### src/rtl/tt_btn_conditioner.sv
// Six-button front-end: 2-flop sync, per-bit debounce, per-pair press/hold/auto-repeat FSM.
// First pulse 2+DEBOUNCE_CYCLES+1 cycles after a clean press; registered 1-cycle pulses, no backpressure.
module tt_btn_conditioner #(
  parameter int DEBOUNCE_CYCLES = 1000,
  parameter int HOLD_CYCLES     = 500000,
  parameter int REPEAT_CYCLES   = 100000
) (
  input  logic       clk_i,
  input  logic       rstn_i,
  input  logic [5:0] btn_i,
  input  logic       repeat_en_i,
  output logic [1:0] hour_id_o,
  output logic [1:0] minute_id_o,
  output logic [1:0] seconds_id_o
);

  localparam int DW   = $clog2(DEBOUNCE_CYCLES);
  localparam int TMAX = (HOLD_CYCLES > REPEAT_CYCLES) ? HOLD_CYCLES : REPEAT_CYCLES;
  localparam int TW   = $clog2(TMAX);
  localparam logic [DW-1:0] DB_LAST   = DW'(DEBOUNCE_CYCLES - 1);
  localparam logic [TW-1:0] HOLD_LAST = TW'(HOLD_CYCLES - 1);
  localparam logic [TW-1:0] REP_LAST  = TW'(REPEAT_CYCLES - 1);

  typedef enum logic [1:0] {S_IDLE, S_HOLD, S_REPEAT} state_t;

  logic [5:0]    sync1_q, sync2_q;
  logic [5:0]    db_q, db_d;
  logic [DW-1:0] cnt_q [6];
  logic [DW-1:0] cnt_d [6];
  logic [5:0]    pair_id;

  always_ff @(posedge clk_i) begin
    if (!rstn_i) begin
      sync1_q <= '0;
      sync2_q <= '0;
    end else begin
      sync1_q <= btn_i;
      sync2_q <= sync1_q;
    end
  end

  // A mismatch must persist DEBOUNCE_CYCLES consecutive cycles; any agreement restarts the count.
  always_comb begin
    db_d = db_q;
    for (int b = 0; b < 6; b++) begin
      cnt_d[b] = '0;
      if (sync2_q[b] != db_q[b]) begin
        if (cnt_q[b] == DB_LAST) db_d[b] = sync2_q[b];
        else                     cnt_d[b] = cnt_q[b] + DW'(1);
      end
    end
  end

  always_ff @(posedge clk_i) begin
    if (!rstn_i) begin
      db_q <= '0;
      for (int b = 0; b < 6; b++) cnt_q[b] <= '0;
    end else begin
      db_q <= db_d;
      for (int b = 0; b < 6; b++) cnt_q[b] <= cnt_d[b];
    end
  end

  for (genvar g = 0; g < 3; g++) begin : gen_pair
    state_t        state_q, state_d;
    logic          dir_q, dir_d;
    logic [TW-1:0] tmr_q, tmr_d;
    logic [1:0]    pat, dir_pat, pulse_d, id_q;
    logic          single, match;

    assign pat     = db_q[2*g +: 2];
    assign single  = (pat == 2'b10) || (pat == 2'b01);
    assign dir_pat = dir_q ? 2'b10 : 2'b01;
    assign match   = (pat == dir_pat);

    always_ff @(posedge clk_i) begin
      if (!rstn_i) begin
        state_q <= S_IDLE;
        dir_q   <= 1'b0;
        tmr_q   <= '0;
      end else begin
        state_q <= state_d;
        dir_q   <= dir_d;
        tmr_q   <= tmr_d;
      end
    end

    always_comb begin
      state_d = state_q;
      dir_d   = dir_q;
      tmr_d   = tmr_q;
      unique case (state_q)
        S_IDLE: begin
          if (single) begin
            dir_d   = pat[1];
            tmr_d   = '0;
            state_d = S_HOLD;
          end
        end
        S_HOLD: begin
          if (!match)              state_d = S_IDLE;
          else if (!repeat_en_i)   tmr_d   = '0;
          else if (tmr_q == HOLD_LAST) begin
            tmr_d   = '0;
            state_d = S_REPEAT;
          end else                 tmr_d   = tmr_q + TW'(1);
        end
        S_REPEAT: begin
          if (!match)              state_d = S_IDLE;
          else if (!repeat_en_i) begin
            tmr_d   = '0;
            state_d = S_HOLD;
          end else if (tmr_q == REP_LAST) tmr_d = '0;
          else                     tmr_d   = tmr_q + TW'(1);
        end
        default:                   state_d = S_IDLE;
      endcase
    end

    always_comb begin
      pulse_d = 2'b00;
      unique case (state_q)
        S_IDLE:   if (single) pulse_d = pat;
        S_HOLD:   if (match && repeat_en_i && tmr_q == HOLD_LAST) pulse_d = dir_pat;
        S_REPEAT: if (match && repeat_en_i && tmr_q == REP_LAST)  pulse_d = dir_pat;
        default:  pulse_d = 2'b00;
      endcase
    end

    always_ff @(posedge clk_i) begin
      if (!rstn_i) id_q <= 2'b00;
      else         id_q <= pulse_d;
    end

    assign pair_id[2*g +: 2] = id_q;
  end

  assign seconds_id_o = pair_id[1:0];
  assign minute_id_o  = pair_id[3:2];
  assign hour_id_o    = pair_id[5:4];

endmodule

### config.mk
export PLATFORM = ihp-sg13g2
export DESIGN_NAME = tt_btn_conditioner
export DESIGN_NICKNAME = d
export VERILOG_FILES = /design/src/rtl/tt_btn_conditioner.sv
export SDC_FILE = /design/constraint.sdc
export NUM_CORES = 1
export LEC_CHECK = 0
export BUFFER_PORTS_ARGS = -buffer_cell sg13g2_buf_2
export CAP_MARGIN = 20
export CORE_MARGIN = 20
export CORE_UTILIZATION = 46
export CTS_CLUSTER_DIAMETER = 200
export DETAILED_ROUTE_END_ITERATION = 6
export PLACE_DENSITY = 0.65
export SYNTH_ARGS = -nofsm -noshare
export SYNTH_HDL_FRONTEND = slang
export SYNTH_SLANG_ARGS = --single-unit
### constraint.sdc
create_clock -name clk_i -period 1.58 [get_ports clk_i]
set_input_delay 0.316 -clock clk_i [delete_from_list [all_inputs] [get_ports clk_i]]
set_output_delay 0.316 -clock clk_i [all_outputs]
set_load 0.01 [all_outputs]
==> results.tsv, run 1 <==
metric	value	unit
compound-cell area share of the yosys netlist	0.0672	
Die Y	215	um
WHS	0.0976	ns
CTS sink cnt	150	
Clock power frac	0.449	
Pwr Density	571	nW/um^2
n_diodes	0	
Pleak	890	nW
detailed-placement wirelength estimate	14500	um
layout net count	1067	
tapcell count	0	
Psw	1.39	mW
Req. time, crit path	1.80	ns
Mapped Area	14100	um^2
Vias	5753	
Design Area, Final	16800	um^2
TritonCTS clock tree	built	
Crit Path Category	flip-flop to flip-flop	
vias per std cell	5.40	
XOR/XNOR Fraction of Synth Area	0.104	
switch share	0.145	
Pint	8.21	mW
pins over their fanout limit	1	
top-area cell type share of the netlist area	0.522	
Metal4 WL post-DR	345	um
Max Fclk	690	MHz
PortBufs	14	
failing checks	fanout limit	
Slew @ Worst Pin	0.325	ns
sequential area share after synthesis	0.522	
total CTS buffers	49	
Clock Pin Slew Worst Setup and Hold Paths	0.02	ns
largest net degree at the start of global routing	17	
main combinational cell family by area after synthesis	simple AND/OR/NAND/NOR gates	
max_slew headroom	0.870	
Metal3 wire length	8650	um
simple-gate share of the synthesized area	0.258	
first-pass GRT wire length	33500	um
post-synth top area cell	dfrbpq_1	
Warnings, synthesis	1	
register bit total from synthesis	150	
initial cell density of the core	0.474	
Netlist cell types	33	
Setup violations, final	0	
clk root buf	buf_8	
RSZ-0062 raised after global routing	false	
area delta synth->final	19.2	%
maximum VDD drop	4720	uV
Initial DRT Pass Iterations	4	
DR WL/cell	18.6	um
WL final	19800	um
post-synthesis mux area share	0.00773	
CTS HTree Levels	5	
Placer Congestion	0.457	
Cells after Synth	848	
CP endpoint kind	flip-flop	
Boundary Pins	15	
Die ar.	46200	um^2
Final period util	0.917	
Worst setup SP type	flip-flop	
Max Cap Viol	0	
length of routed wiring on Metal2	10800	um
fin crit period	1.45	ns
initial DRC count	245	
worst min-delay path class	input pin to flip-flop	
# DRC	0	
vias in the first global route	5968	
Final Hold Fails	0	
top post-synthesis cells by area	dfrbpq_1, nor2_1, xor2_1, xnor2_1, nand2_1	
ys flop type	dfrbpq_1	
Max Buffers Root-to-Sink	3	
GRT Util Overall	0.0606	
antenna violations before repair	0	
Logic pwr share	0.012	
status	complete, but fails checks	
Skew-Pair Late Insertion Delay	0.37	ns
setup tns final	0	ns
placed instance area	15200	um^2
share of layout cells above drive strength 1	0.0694	
Row Count	45	
Die X	215	um
post-detailed-route count of antenna-violating nets	0	
grt total ovfl	0	
fin. max-slew vios	0	
critical path arrival	1.67	ns
Worst Path Max Fanout	7	
Setup Skew	0.0119	ns
sequential share of power	0.539	
most frequent cells in the layout	dfrbpq_1, tiehi, nor2_1	
CORE AREA	29700	um^2
syn avg cell area	16.6	um^2
## worst max-delay path: stages, from the launching register on
cell	delay [ns]
dfrbpq_1	0.25
nor2b_1	0.16
mux2_1	0.18
a21o_1	0.23
buf_2	0.15
nand4_1	0.14
a221oi_1	0.19
## cells in the mapped netlist, drive strengths merged (5+ instances only)
cell type    n
a21o        15
a21oi       27
a22oi       11
and2        34
and3        12
and4         5
buf         45
dfrbpq     150
inv         34
mux2         6
nand2       67
nand2b      13
nand3       39
nand4       29
nor2       135
nor2b       15
nor3        26
nor4        23
o21ai       40
or2          8
xnor2       47
xor2        54
## what timing repair did
| item | CTS | global route |
|---|---|---|
| hold buffers | 0 | 0 |
| gates resized for setup | 0 | 0 |
| setup buffers | 0 | 2 |
| setup endpoints to repair | 0 | 1 |
## flip-flops by register name, summed over array words and instances (netlist names)
signal and count:
cnt_q 60, gen_pair.tmr_q 57, db_q 6, gen_pair.state_q 6, sync1_q 6, sync2_q 6, gen_pair.dir_q 3, hour_id_o 2
minute_id_o 2, seconds_id_o 2
## power by group through the flow
stage                     Clock [mW]  Sequential (mW)  Combinational (mW)
after global placement             0             5.21               0.114
final                           4.31             5.17               0.117
after detailed placement           0             5.21               0.114
after global routing            4.59             5.17               0.137
after floorplan                    0             5.21              0.0824
after CTS                       4.38             5.17               0.114
## per-stage QoR
| stage | std cells | utilization | power (mW) | worst slack [ns] |
|---|---|---|---|---|
| 2_1_floorplan | 997 | - | 5.29 | 0.205 |
| 6_report | 1066 | 0.565 | 9.60 | 0.131 |
| 3_5_place_dp | 1005 | 0.512 | 5.33 | 0.176 |
| 3_3_place_gp | 1005 | 0.512 | 5.33 | 0.205 |
| 4_1_cts | 1064 | 0.565 | 9.67 | 0.133 |
| 5_1_grt | 1066 | 0.565 | 9.89 | 0.00656 |
## layout make-up
cell class,instances,area [um^2]
timing repair buffer,55,459
clock buffer,49,1500
clock inverter,10,54.4
multi-input combinational,618,6160
tie,150,1090
sequential,150,7350
inverter,34,185
fill,1583,12900
## layer usage
metal   part of all wire  vias to the layer above  GRT usage
Metal3              0.44                       62     0.0991
Metal4             0.017                        0    0.00106
Metal1                 -                     3232          -
Metal2              0.55                     2459      0.148
Metal5                 0                        -          0
## logic make-up (layout without fill, tap and decap cells)
| family | after synthesis | after routing |
|---|---|---|
| AO/OA/AOI/OAI | 95 | 95 |
| XOR/XNOR | 101 | 101 |
| buffers and inverters | 79 | 148 |
| flip-flops | 150 | 150 |
| multiplexers | 6 | 6 |
| other | 1 | 150 |
| AND/OR/NAND/NOR | 416 | 416 |
## path summary, 6_finish.rpt
path / start / endpoint / slack (ns) / cells after the start
setup / recovery: db_q[4] / gen_pair[2].tmr_q[5] / 0.13 / 6
setup reg to reg: db_q[4] / gen_pair[2].tmr_q[5] / 0.13 / 6
hold / removal: btn_i[0] / sync1_q[0] / 0.1 / 2
hold reg to reg: sync1_q[4] / sync2_q[4] / 0.26 / 1
No activity file was read; power rests on OpenSTA's default activity.
==> run 2: changes to the inputs <==
CORE_ASPECT_RATIO = 0.7   (was default)
==> run 2 against run 1 <==
Largest cell class unchanged. Register-to-register slack improved by 0.02 ns. Wire length up 4.5%. Critical path depth is 1 higher. Sequential power about the same. Utilization decreased by 0.62 points. Combinational power barely moved. Global-route usage rose by 0.19 points. First-iteration DRC count fell by 9.4%. Maximum frequency rose by 1.7%. Critical endpoint is now gen_pair[2].tmr_q[10]. Clock-buffer cell count is the same. Final cell count about the same. The run still ends with fanout limit unresolved. Total power grew 0.39%.
==> results.tsv, run 2 (synthesized netlist as in run 1, its figures left out) <==
metric	value	unit
placed instance area	15200	um^2
CTS sink cnt	150	
Die Y	186	um
Initial DRT Pass Iterations	4	
maximum VDD drop	14900	uV
Pleak	902	nW
Worst Path Max Fanout	7	
Final Hold Fails	0	
vias in the first global route	6174	
Vias	5910	
tapcell count	0	
Worst setup SP type	flip-flop	
# DRC	0	
Slew @ Worst Pin	0.323	ns
pre-CTS setup slack	0.117	ns
grt total ovfl	0	
pins over their fanout limit	1	
WL final	20700	um
Max Cap Viol	0	
RSZ-0062 raised after global routing	false	
failing checks	fanout limit	
Crit Path Category	flip-flop to flip-flop	
Row Count	38	
max reg flops	60	
area delta synth->final	19.0	%
share of layout cells above drive strength 1	0.0648	
initial cell density of the core	0.470	
Design Area, Final	16800	um^2
max_slew headroom	0.871	
total CTS buffers	49	
layout net count	1066	
clk root buf	buf_8	
Req. time, crit path	1.82	ns
final core occ	0.559	
WHS	0.103	ns
Setup Skew	0.00885	ns
Final period util	0.902	
Top Registers	cnt_q: 60 flops, gen_pair.tmr_q: 57 flops	
DR WL/cell	19.4	um
fill count	1648	
initial DRC count	222	
CP endpoint kind	flip-flop	
Die ar.	46500	um^2
vias per std cell	5.55	
n_diodes	0	
GRT Util Overall	0.0625	
most frequent cells in the layout	dfrbpq_1, tiehi, nor2_1	
antenna violations before repair	0	
TritonCTS clock tree	built	
PortBufs	14	
Top reg by flops	cnt_q	
first-pass GRT wire length	34600	um
Setup WS post-layout	0.155	ns
Multi-input gate area	6170	um^2
fin. max-slew vios	0	
Clock Pin Slew Worst Setup and Hold Paths	0.03	ns
Skew-Pair Late Insertion Delay	0.37	ns
Total Power	9.64	mW
Setup violations, final	0	
Pwr Density	575	nW/um^2
detailed-placement wirelength estimate	14700	um
CTS hold repair buffers	0	
fin crit period	1.43	ns
Placed Instances	1005	
Max Buffers Root-to-Sink	3	
Boundary Pins	15	
register area	7350	um^2
critical path arrival	1.67	ns
CORE AREA	30000	um^2
Placer Congestion	0.453	
setup tns final	0	ns
Max Fclk	702	MHz
Die X	249	um
CTS HTree Levels	5	
largest net degree at the start of global routing	17	
post-detailed-route count of antenna-violating nets	0	
status	complete, but fails checks	
worst min-delay path class	input pin to flip-flop	
fin cells	1065	
==> run 2: changes by cell type in the layout (fill, tap and decap cells not counted) <==
cell     delta
buf_1       +5
buf_2       -4
buf_4       -1
a21oi_2     +1
a21oi_1     -1
buf_8       -1
==> run 2: layer usage <==
metal	GRT usage	vias up	wire, um
Metal2	0.138	2603	10200
Metal4	0.000194	0	284
Metal5	0	-	0
Metal3	0.114	67	10200
Metal1	-	3240	-
==> run 2: where the power goes <==
group	switching, mW	internal, mW	total, mW
clock	1.33	3.02	4.35
sequential	0.00690	5.16	5.17
combinational	0.0904	0.0270	0.117
==> run 2: worst paths after layout <==
path              slack, ns                     to  cells after the start        from
setup / recovery       0.15  gen_pair[2].tmr_q[10]                      7     db_q[5]
hold / removal         0.10             sync1_q[1]                      2    btn_i[1]
setup reg to reg       0.15  gen_pair[2].tmr_q[10]                      7     db_q[5]
hold reg to reg        0.26             sync2_q[5]                      1  sync1_q[5]
==> run 2: cell type report <==
type | count | share of cell area
clock buffers | 49 | 0.0897
inverters | 34 | 0.0110
clock inverters | 10 | 0.00325
repair buffers | 54 | 0.0251
flip-flops and latches | 150 | 0.438
multi-input cells | 618 | 0.368
tie cells | 150 | 0.0649
==> run 2: repair_timing <==
action | in CTS | in global routing
setup buffers | 0 | 1
setup endpoints to repair | 0 | 7
resized for setup | 0 | 1
==> run 2: worst max-delay path, cell delays in order (launching register included) <==
cell	delay (ns)
dfrbpq_1	0.23
nor2b_1	0.11
mux2_1	0.18
a22oi_1	0.22
buf_1	0.20
o21ai_1	0.11
a21o_1	0.16
nor2_1	0.08
==> run 3: changes to the inputs <==
CORE_MARGIN = default   (was 20)
==> run 3 against run 2 <==
The flow still finishes with violations (fanout limit). Critical path depth fell by 1. Worst setup slack got worse by 0.012 ns. First-iteration DRC count increased by 23%. Hold slack worse by 0.00084 ns. Largest power group unchanged.
==> results.tsv, run 3 (synthesized netlist as in run 1, its figures left out) <==
metric	value	unit
TritonCTS clock tree	built	
layout net count	1065	
detailed-placement wirelength estimate	15100	um
area delta synth->final	18.9	%
antenna violations before repair	0	
Die X	244	um
CP max stage delay	0.27	ns
total CTS buffers	49	
reg-to-reg slack, setup	0.14	ns
# DRC	0	
maximum VDD drop	7830	uV
WL final	20600	um
DR WL/cell	19.4	um
grt total ovfl	0	
Die ar.	44300	um^2
clk root buf	buf_8	
Top reg by flops	cnt_q	
Die Y	181	um
final core occ	0.559	
CTS hold repair buffers	0	
worst min-delay path class	input pin to flip-flop	
initial cell density of the core	0.470	
CTS HTree Levels	5	
Req. time, crit path	1.81	ns
failing checks	fanout limit	
largest net degree at the start of global routing	17	
Setup violations, final	0	
Vias	5775	
tapcell count	0	
Total Power	9.63	mW
Placer Congestion	0.436	
RSZ-0062 raised after global routing	false	
Clock Pin Slew Worst Setup and Hold Paths	0.03	ns
max reg flops	60	
Row Count	38	
GRT Util Overall	0.0643	
Max Cap Viol	0	
Final period util	0.910	
CORE AREA	30000	um^2
Pleak	897	nW
share of layout cells above drive strength 1	0.0667	
pins over their fanout limit	1	
Skew-Pair Late Insertion Delay	0.37	ns
Slew @ Worst Pin	0.315	ns
Crit Path Category	flip-flop to flip-flop	
Boundary Pins	15	
vias in the first global route	6142	
n_diodes	0	
Worst Path Buf+Inv	0	
critical path's top delay family	simple AND/OR/NAND/NOR gates	
post-CTS setup buffers	0	
first-pass GRT wire length	34800	um
max_slew headroom	0.874	
Initial DRT Pass Iterations	5	
post-detailed-route count of antenna-violating nets	0	
fin. max-slew vios	0	
Max Buffers Root-to-Sink	3	
Pwr Density	574	nW/um^2
Top Registers	cnt_q: 60 flops, gen_pair.tmr_q: 57 flops	
status	complete, but fails checks	
Worst Path Max Fanout	8	
setup tns final	0	ns
most frequent cells in the layout	dfrbpq_1, tiehi, nor2_1	
vias per std cell	5.43	
critical path arrival	1.67	ns
PortBufs	14	
crit path cell chain	nand2b_1 -> o21ai_1 -> a22oi_1 -> nor4_1 -> nand3_1 -> a21oi_1	
Final Hold Fails	0	
Crit-path slowest cell	dfrbpq_1	
initial DRC count	273	
Setup Skew	0.00680	ns
CTS sink cnt	150	
fill count	1668	
Worst setup SP type	flip-flop	
fin crit period	1.44	ns
Max Fclk	696	MHz
CP endpoint kind	flip-flop	
==> run 3: cell types whose count changed in the layout (fill, tap and decap cells not counted), sizes merged <==
cell | before | now
buf | 103 | 102
==> run 3: worst register-to-register path, stage by stage, from the launching register on <==
cell      delay [ns]
dfrbpq_1        0.27
nand2b_1        0.14
o21ai_1         0.20
a22oi_1         0.20
nor4_1          0.27
nand3_1         0.13
a21oi_1         0.09
==> run 3: area by class of cell <==
| class | instances | area (um^2) | share of cell area |
|---|---|---|---|
| clock buffers | 49 | 1500 | 0.0897 |
| repair buffers | 53 | 415 | 0.0248 |
| inverters | 34 | 185 | 0.0110 |
| tie cells | 150 | 1090 | 0.0650 |
| multi-input cells | 618 | 6160 | 0.368 |
| clock inverters | 10 | 54.4 | 0.00325 |
| flip-flops and latches | 150 | 7350 | 0.438 |
==> run 3: repair_timing <==
item,CTS,global route
gates resized for setup,0,3
endpoints found under the setup margin,0,5
endpoints found under the hold margin,0,0
==> run 3: metal layers <==
layer | vias to the layer above | wire (um) | global-route usage
Metal1 | 3235 | - | -
Metal2 | 2492 | 10300 | 0.141
Metal3 | 46 | 10100 | 0.118
Metal4 | 2 | 211 | 0
Metal5 | - | 4 | 0
==> run 3: worst paths after layout <==
path,from,endpoint,cells after the start
max,db_q[2],gen_pair[1].tmr_q[15],6
min,btn_i[5],sync1_q[5],2
max reg2reg,db_q[2],gen_pair[1].tmr_q[15],6
min reg2reg,sync1_q[5],sync2_q[5],1
==> run 3: power breakdown <==
part | switching (mW) | internal, mW
Combinational | 0.0900 | 0.0266
Clock | 1.32 | 3.02
Sequential | 0.00610 | 5.16
==> run 3: metrics by stage <==
step	cell area, um^2	cells	hold WS (ns)	worst slack (ns)
after global routing	16800	1064	0.0631	0.0165
after floorplan	15200	997	0.249	0.205
after global placement	15200	1005	0.251	0.116
after CTS	16800	1064	0.0800	0.0589
after detailed placement	15200	1005	0.253	0.0711
final	16800	1064	0.102	0.143
